===== config.mk =====
export PLATFORM = ihp-sg13g2
export DESIGN_NAME = switch_port_host
export DESIGN_NICKNAME = d
export VERILOG_FILES = /design/src/rtl/switch_port_host.sv
export SDC_FILE = /design/constraint.sdc
export NUM_CORES = 1
export LEC_CHECK = 0
export ABC_AREA = 1
export ABC_CLOCK_PERIOD_IN_PS = 1100
export BUFFER_PORTS_ARGS = -buffer_cell sg13g2_buf_2
export CELL_PAD_IN_SITES_DETAIL_PLACEMENT = 1
export CELL_PAD_IN_SITES_GLOBAL_PLACEMENT = 2
export CORE_MARGIN = 25
export CORE_UTILIZATION = 25
export CTS_BUF_LIST = sg13g2_buf_4
export CTS_CLUSTER_DIAMETER = 50
export CTS_CLUSTER_SIZE = 4
export DETAILED_ROUTE_END_ITERATION = 10
export PLACE_DENSITY = 0.7
export SYNTH_ARGS = -nofsm -noshare
export SYNTH_HDL_FRONTEND = slang
export SYNTH_SLANG_ARGS = --single-unit

===== constraint.sdc =====
create_clock -name clk -period 1.1 [get_ports clk]
set_input_delay 0.165 -clock clk [delete_from_list [all_inputs] [get_ports clk]]
set_output_delay 0.165 -clock clk [all_outputs]
set_load 0.01 [all_outputs]

===== src/rtl/switch_port_host.sv =====
// Host endpoint for one port of the 4-port switch: paced TX FIFO injection and
// checked RX with optional traffic counters (enabled by SWITCH_PORT_HOST_STATS_EN).
module switch_port_host #(
  parameter int unsigned         DATA_W     = 8,
  parameter int unsigned         ADDR_W     = 4,
  parameter logic [ADDR_W-1:0]   PORT_ID    = 4'b0001,
  parameter int unsigned         FIFO_DEPTH = 4,
  parameter int unsigned         GAP_CYCLES = 0
) (
  input  logic              clk,
  input  logic              rst_n,
  input  logic              tx_valid,
  output logic              tx_ready,
  input  logic [ADDR_W-1:0] tx_target,
  input  logic [DATA_W-1:0] tx_data,
  output logic              sw_valid,
  output logic [ADDR_W-1:0] sw_source,
  output logic [ADDR_W-1:0] sw_target,
  output logic [DATA_W-1:0] sw_data,
  input  logic              sw_rx_valid,
  input  logic [ADDR_W-1:0] sw_rx_source,
  input  logic [ADDR_W-1:0] sw_rx_target,
  input  logic [DATA_W-1:0] sw_rx_data,
  output logic              rx_valid,
  output logic [ADDR_W-1:0] rx_source,
  output logic [DATA_W-1:0] rx_data,
  output logic [15:0]       drop_count,
  output logic [15:0]       rx_count,
  output logic [15:0]       err_count
);

  localparam int unsigned PTR_W = $clog2(FIFO_DEPTH);
  localparam int unsigned CNT_W = PTR_W + 1;
  localparam logic [3:0]  GAP_INIT = (GAP_CYCLES > 0) ? 4'(GAP_CYCLES - 1) : 4'd0;

  typedef enum logic [1:0] {IDLE, SEND, GAP} state_t;

  logic [ADDR_W+DATA_W-1:0] mem [FIFO_DEPTH];
  logic [ADDR_W+DATA_W-1:0] head;
  logic [PTR_W-1:0]         wr_ptr, rd_ptr;
  logic [CNT_W-1:0]         count, count_next;
  logic                     fifo_empty;
  logic                     tx_legal, push, pop;
  logic                     rx_hit;
  state_t                   state;
  logic [3:0]               gap_cnt;

  assign tx_legal   = (tx_target != '0) && ((tx_target & (tx_target - 1'b1)) == '0)
                      && (tx_target != PORT_ID);
  assign push       = tx_valid && tx_ready && tx_legal;
  assign fifo_empty = (count == '0);
  assign head       = mem[rd_ptr];
  assign sw_source  = PORT_ID;
  assign rx_hit     = (sw_rx_target == PORT_ID);

  // The end of a gap pops directly so GAP_CYCLES idle cycles separate two injections.
  always_comb begin
    pop = 1'b0;
    case (state)
      IDLE:    pop = !fifo_empty;
      SEND:    pop = (GAP_CYCLES == 0) && !fifo_empty;
      GAP:     pop = (gap_cnt == '0) && !fifo_empty;
      default: pop = 1'b0;
    endcase
  end

  always_comb begin
    count_next = count;
    if (push && !pop)
      count_next = count + 1'b1;
    else if (!push && pop)
      count_next = count - 1'b1;
  end

  always_ff @(posedge clk) begin
    if (push)
      mem[wr_ptr] <= {tx_target, tx_data};
  end

  always_ff @(posedge clk or negedge rst_n) begin
    if (!rst_n) begin
      count    <= '0;
      wr_ptr   <= '0;
      rd_ptr   <= '0;
      tx_ready <= 1'b0;
    end else begin
      count    <= count_next;
      tx_ready <= (count_next != CNT_W'(FIFO_DEPTH));
      if (push)
        wr_ptr <= wr_ptr + 1'b1;
      if (pop)
        rd_ptr <= rd_ptr + 1'b1;
    end
  end

  always_ff @(posedge clk or negedge rst_n) begin
    if (!rst_n) begin
      state     <= IDLE;
      gap_cnt   <= '0;
      sw_valid  <= 1'b0;
      sw_target <= '0;
      sw_data   <= '0;
    end else begin
      sw_valid <= pop;
      if (pop)
        {sw_target, sw_data} <= head;
      case (state)
        IDLE: begin
          if (pop)
            state <= SEND;
        end
        SEND: begin
          if (GAP_CYCLES != 0) begin
            state   <= GAP;
            gap_cnt <= GAP_INIT;
          end else if (!pop) begin
            state <= IDLE;
          end
        end
        GAP: begin
          if (gap_cnt == '0)
            state <= pop ? SEND : IDLE;
          else
            gap_cnt <= gap_cnt - 1'b1;
        end
        default: state <= IDLE;
      endcase
    end
  end

  always_ff @(posedge clk or negedge rst_n) begin
    if (!rst_n) begin
      rx_valid  <= 1'b0;
      rx_source <= '0;
      rx_data   <= '0;
    end else begin
      rx_valid <= sw_rx_valid && rx_hit;
      if (sw_rx_valid && rx_hit) begin
        rx_source <= sw_rx_source;
        rx_data   <= sw_rx_data;
      end
    end
  end

`ifdef SWITCH_PORT_HOST_STATS_EN
  logic [15:0] drop_q, rxc_q, errc_q;
  logic        drop_evt, rx_good_evt, rx_err_evt;

  assign drop_evt    = tx_valid && tx_ready && !tx_legal;
  assign rx_good_evt = sw_rx_valid && rx_hit;
  assign rx_err_evt  = sw_rx_valid && !rx_hit;

  always_ff @(posedge clk or negedge rst_n) begin
    if (!rst_n) begin
      drop_q <= '0;
      rxc_q  <= '0;
      errc_q <= '0;
    end else begin
      if (drop_evt && (drop_q != '1))
        drop_q <= drop_q + 1'b1;
      if (rx_good_evt && (rxc_q != '1))
        rxc_q <= rxc_q + 1'b1;
      if (rx_err_evt && (errc_q != '1))
        errc_q <= errc_q + 1'b1;
    end
  end

  assign drop_count = drop_q;
  assign rx_count   = rxc_q;
  assign err_count  = errc_q;
`else
  assign drop_count = '0;
  assign rx_count   = '0;
  assign err_count  = '0;
`endif

endmodule

Word-level counts from Yosys, hierarchy flattened
Memory sizes are Yosys's and may differ from the RTL's. A register that Yosys moved wholly into a read port is not among the register bits.
Index checks and enable logic that the tools add are counted.
{ "word_totals": {"out_inout_bits": 79, "in_bits": 32, "regBits": 28, "word_cells": 57, "memories": 1, "ram_bits": 48} }
{ "op_classes": {"eq_ne": 8, "add_sub_neg": 6, "mux": 10, "n_bitwise": 2, "n_reduce_logical": 20} }
{ "mem_list": {"columns": ["memory", "words", "word_bits", "rd", "rd_clocked_by_memory_dff", "write_ports", "line", "rtl"], "rows": [
  ["mem", 4, 12, 1, 1, 1, "38", "logic [ADDR_W+DATA_W-1:0] mem [FIFO_DEPTH];"]
]} }
{ "ops": {"columns": ["cell", "n"], "rows": [
  ["1-bit logical AND", 8],
  ["4-bit logical NOT", 2],
  ["4-bit by 1-bit subtractor with 4-bit output (second input constant)", 2],
  ["2-bit 2-to-1 mux", 3],
  ["3-bit 2-to-1 mux", 2],
  ["2-bit inequality test (second input constant)", 3],
  ["2-bit case mux with 3 select lines", 1],
  ["2-bit by 1-bit adder with 2-bit output (second input constant)", 2],
  ["4-bit AND", 1],
  ["4-bit by 1-bit == test with 1-bit output (second input constant)", 1],
  ["1-bit logical NOT", 4],
  ["4-bit by 1-bit inequality test with 1-bit output (second input constant)", 1],
  ["4-bit nonzero test", 1],
  ["3-bit by 1-bit adder with 3-bit output (second input constant)", 1],
  ["3-bit logical NOT", 1],
  ["1-bit 2-to-1 mux", 3],
  ["3-bit inequality test (second input constant)", 1],
  ["3-bit AND reduction", 1],
  ["3-bit by 1-bit subtractor with 3-bit output (second input constant)", 1],
  ["2-bit by 1-bit == test with 1-bit output (second input constant)", 1],
  ["2-bit == test (second input constant)", 1],
  ["2-bit logical NOT", 1],
  ["1-bit case mux with 2 select lines", 1],
  ["2-bit AND reduction", 1],
  ["2 further kinds", 2]
]} }

Depth between registers and ports, before layout
{ "logic_depth": {"word_depth": 11, "depth_mapped": 8} }

Least setup slack after synthesis
Ideal clock, no wire load.
{ "synth_path": {"path_type": "flip-flop to flip-flop", "from": "reg tx_ready", "to": "mem mem[3][10] in the netlist's numbering", "required_ns": 0.980, "stages_incl_launch_ff": 8, "synth_period_minus_slack_ns": 1.025, "arrival_ns": 0.905, "path_slack_ns": 0.075, "setup_ns": 0.120, "path_buffers": 1, "path_cell_list": "dfrbpq_1 > nand3_1 > nor2b_2 > nand2_2 > nor3_2 > buf_8 > nor2_1 > a21oi_2"} }
{ "synth_between": {"elab_chain_len": 4} }
{ "synth_rtl": {"columns": ["element", "line", "rtl"], "rows": [
  ["start, declared", "13", "output logic tx_ready,"],
  ["start signal, assigned", "88", "tx_ready <= (count_next != CNT_W'(FIFO_DEPTH));"],
  ["1-bit logical AND (2 in a row)", "50", "assign push = tx_valid && tx_ready && tx_legal;"],
  ["1-bit 2-to-1 mux", "76", "if (push)"],
  ["1-bit 2-to-1 mux (not written as such)", "77", "mem[wr_ptr] <= {tx_target, tx_data};"],
  ["end, declared", "38", null]
]} }
Every way passes these cells.

Worst setup path in the final report
{ "layout_path": {"from": "reg tx_ready", "to": "mem mem[1][3] in the netlist's numbering"} }
Same word-level chain as after synthesis.

==> flow_summary.yaml <==
outcome:
  outcome: "complete, but fails checks"
  failed_checks: "max-fanout violations, negative setup slack"
clock_network:
  clock_latency_ns: 0.30
  max-clock-path-buffers: 2
  cts_tree: "done"
  h-tree-depth: 4
  clk_pin_slew_ns: 0.05
  cts_made_buffers: 17
  cts_root_buf: "buf_4"
  cts.sinks: 82
logic_synthesis:
  synthCells: 421
  ys.flop_type: "dfrbpq_1"
  synth_seq_cells: 82
  syn-cell-area_mm2: 0.006958
  synth.avg_cell_area_um2: 16.53
  yosys_warnings: 1
  seq_area_frac_synth_pct: 57.73
  synth_cell_types: 24
final_layout:
  layout_commonest_cell: "dfrbpq_1"
  synthToLayoutAreaGrowth_pct: 27.67
  utilization_pct: 32.91
  mostFrequentLayoutCells: "dfrbpq_1, buf_2, inv_1, o21ai_1, tielo"
  diodes: 0
  nFillCells: 1977
  drive_gt1_share_pct: 23.74
  nNetsFinal: 614
sta:
  clock_skew_ns: 0.006683
  rsz0062_at_grt: "yes"
  drv_fanout: 1
  setup_viol: 1
  finalWorstSetupSlack_ns: -0.009525
  slew_headroom_pct: 91.05
  slew_viol_final: 0
  fin_crit_sh_pct: 100.9
  fin_setup_tns_ns: -0.009525
  holdWs_ns: 0.04377
  tightest_slew_ns: 0.2244
  timing.fmax_mhz: 901.3
  hold_viol: 0
  period_minus_slack_ns: 1.110
grt:
  grt_pass1_wl_um: 23420
  antenna_found_initial: 0
  grt_max_degree: 17
  track_usage_pct: 4.501
  grt_pass1_vias: 3275
  grt-ovfl-total: 0
floorplanning:
  die-height_um: 216.8
  start_util_pct: 25.78
  core.rowCount: 43
  taps: 0
  dieArea_mm2: 0.04702
  io-pin-count: 111
  chipWidth_um: 216.8
  coreArea_mm2: 0.02699
critical_path:
  worstPathCellList: "nand3_1, nor2b_2, buf_1, nand4_1, buf_4, buf_4, o21ai_1"
  max_stage_delay_ns: 0.19
  cp-start-kind: "flop"
  critPathKind: "flop to flop"
  cp_slowest_cell: "dfrbpq_1"
  critPathMostFrequentCell: "buf_4"
  cp_max_fo: 8
  cp.required_ns: 1.26
  arrival_ns: 1.27
  end_kind: "flop"
detailed_routing:
  via_count: 2927
  drt_pass1_iterations: 4
  vias_per_cell: 4.928
  ant_nets: 0
  wl_per_cell_um: 26.37
  drt_wl_total_um: 15670
  drc: 0
  drt_first_iter_violations: 91
pwr:
  p_comb_share_pct: 22.5
  p_seq_share_pct: 63.7
  power_switching_w: 0.002314
  powerDensity_mw_per_mm2: 1067
  p_leak_nw: 1123
  ir_worst_vdd_v: 0.007756
  clockPowerShare_pct: 13.8
  p_int_w: 0.007166
  swShare_pct: 24.41
hold_path:
  hp-class: "input port to flop"
placement:
  dp_slack_ns: -0.07969
  gp_congestion: 0.5872
  numPortBuffers: 58
  hpwlAfterDp_um: 12840
run:
  maxCapViolCount: 0
## area by class of cell
class	count	area, um^2	area share (%)
tie	100	725.8	8.170
sequential	82	4017	45.22
timing repair buffer	118	1424	16.03
clock buffer	17	246.8	2.778
multi-input combinational	219	2154	24.24
clock inverter	14	76.20	0.8578
inverter	44	239.5	2.696
## worst max-delay path: cells and delay by family, from the launching register on
kind | cells | cell delay, ns
AO/OA/AOI/OAI | 1 | 0.09
buffers and inverters | 3 | 0.34
flip-flops | 1 | 0.19
AND/OR/NAND/NOR | 3 | 0.37
## through the flow
stage / power, W / cell area [um^2] / instances
final: 0.009482 / 8883 / 594
after global routing: 0.01006 / 8883 / 594
after CTS: 0.009477 / 8539 / 587
after detailed placement: 0.008149 / 8194 / 554
after global placement: 0.008078 / 8194 / 554
after floorplan: 0.007280 / 7669 / 519
## flip-flops by register name (all words and copies together), names as in the netlist
| register | cells |
|---|---|
| sw_valid | 1 |
| count | 3 |
| rx_valid | 1 |
| sw_target | 4 |
| mem | 48 |
| wr_ptr | 2 |
| rd_ptr | 2 |
| tx_ready | 1 |
| rx_source | 4 |
| rx_data | 8 |
| sw_data | 8 |
## cell usage after synthesis, drive strengths merged (4+ instances only)
cell	count	area [um^2]
nand3	4	36.29
nor2	28	206.8
nor2b	4	39.92
xnor2	4	58.06
inv	44	239.5
a22oi	11	119.3
o21ai	58	526.2
buf	74	602.4
a21oi	34	352.0
dfrbpq	82	4017
mux2	13	235.9
nand2	55	406.4
## what timing repair did
action	in CTS	in global routing
resized for setup	0	32
hold endpoints to repair	0	3
pin swaps	2	6
endpoints found under the setup margin	8	35
setup buffers	2	5
hold buffers	0	3
## kinds of logic (layout without fill, tap and decap cells)
family          count (synthesis)  after routing  share of synthesized area (%)
flops                          82             82                          57.73
compound gates                103            103                          14.34
mux                            13             13                          3.390
simple gates                   99             99                          11.40
buf+inv                       118            193                          12.10
xor+xnor                        4              4                         0.8345
other cells                     2            100                         0.2086
## worst paths after layout
| path | endpoint | slack [ns] | cells after the start | from |
|---|---|---|---|---|
| worst max register to register | mem[1][3]$_DFFE_PP_ | -0.01 | 7 | tx_ready$_DFF_PN0_ |
| worst min-delay path | mem[0][2]$_DFFE_PP_ | 0.04 | 3 | tx_data[2] |
| worst min register to register | mem[0][8]$_DFFE_PP_ | 0.28 | 2 | mem[0][8]$_DFFE_PP_ |
| worst max-delay path | mem[1][3]$_DFFE_PP_ | -0.01 | 7 | tx_ready$_DFF_PN0_ |
| min in group asynchronous | sw_data[3]$_DFFE_PN0N_ | 0.24 | 2 | rst_n |
| max in group asynchronous | rx_source[2]$_DFFE_PN0P_ | 0.69 | 2 | rst_n |
## per-layer routing
| layer | routed length, um | GRT usage [%] | up-vias |
|---|---|---|---|
| Metal4 | 35 | 0 | 0 |
| Metal2 | 9195 | 11.63 | 1299 |
| Metal1 | - | - | 1617 |
| Metal5 | 0 | 0 | - |
| Metal3 | 6434 | 6.882 | 11 |
## power by group through the flow
stage	sequential (W)	combinational (W)	clock, W
after floorplan	0.00601	0.00127	0
after global placement	0.00607	0.00201	0
after detailed placement	0.00609	0.00206	0
after CTS	0.00603	0.00208	0.00137
after global routing	0.00613	0.00245	0.00148
final	0.00604	0.00213	0.00131
Note: power is estimated with default switching activity, not from simulation.
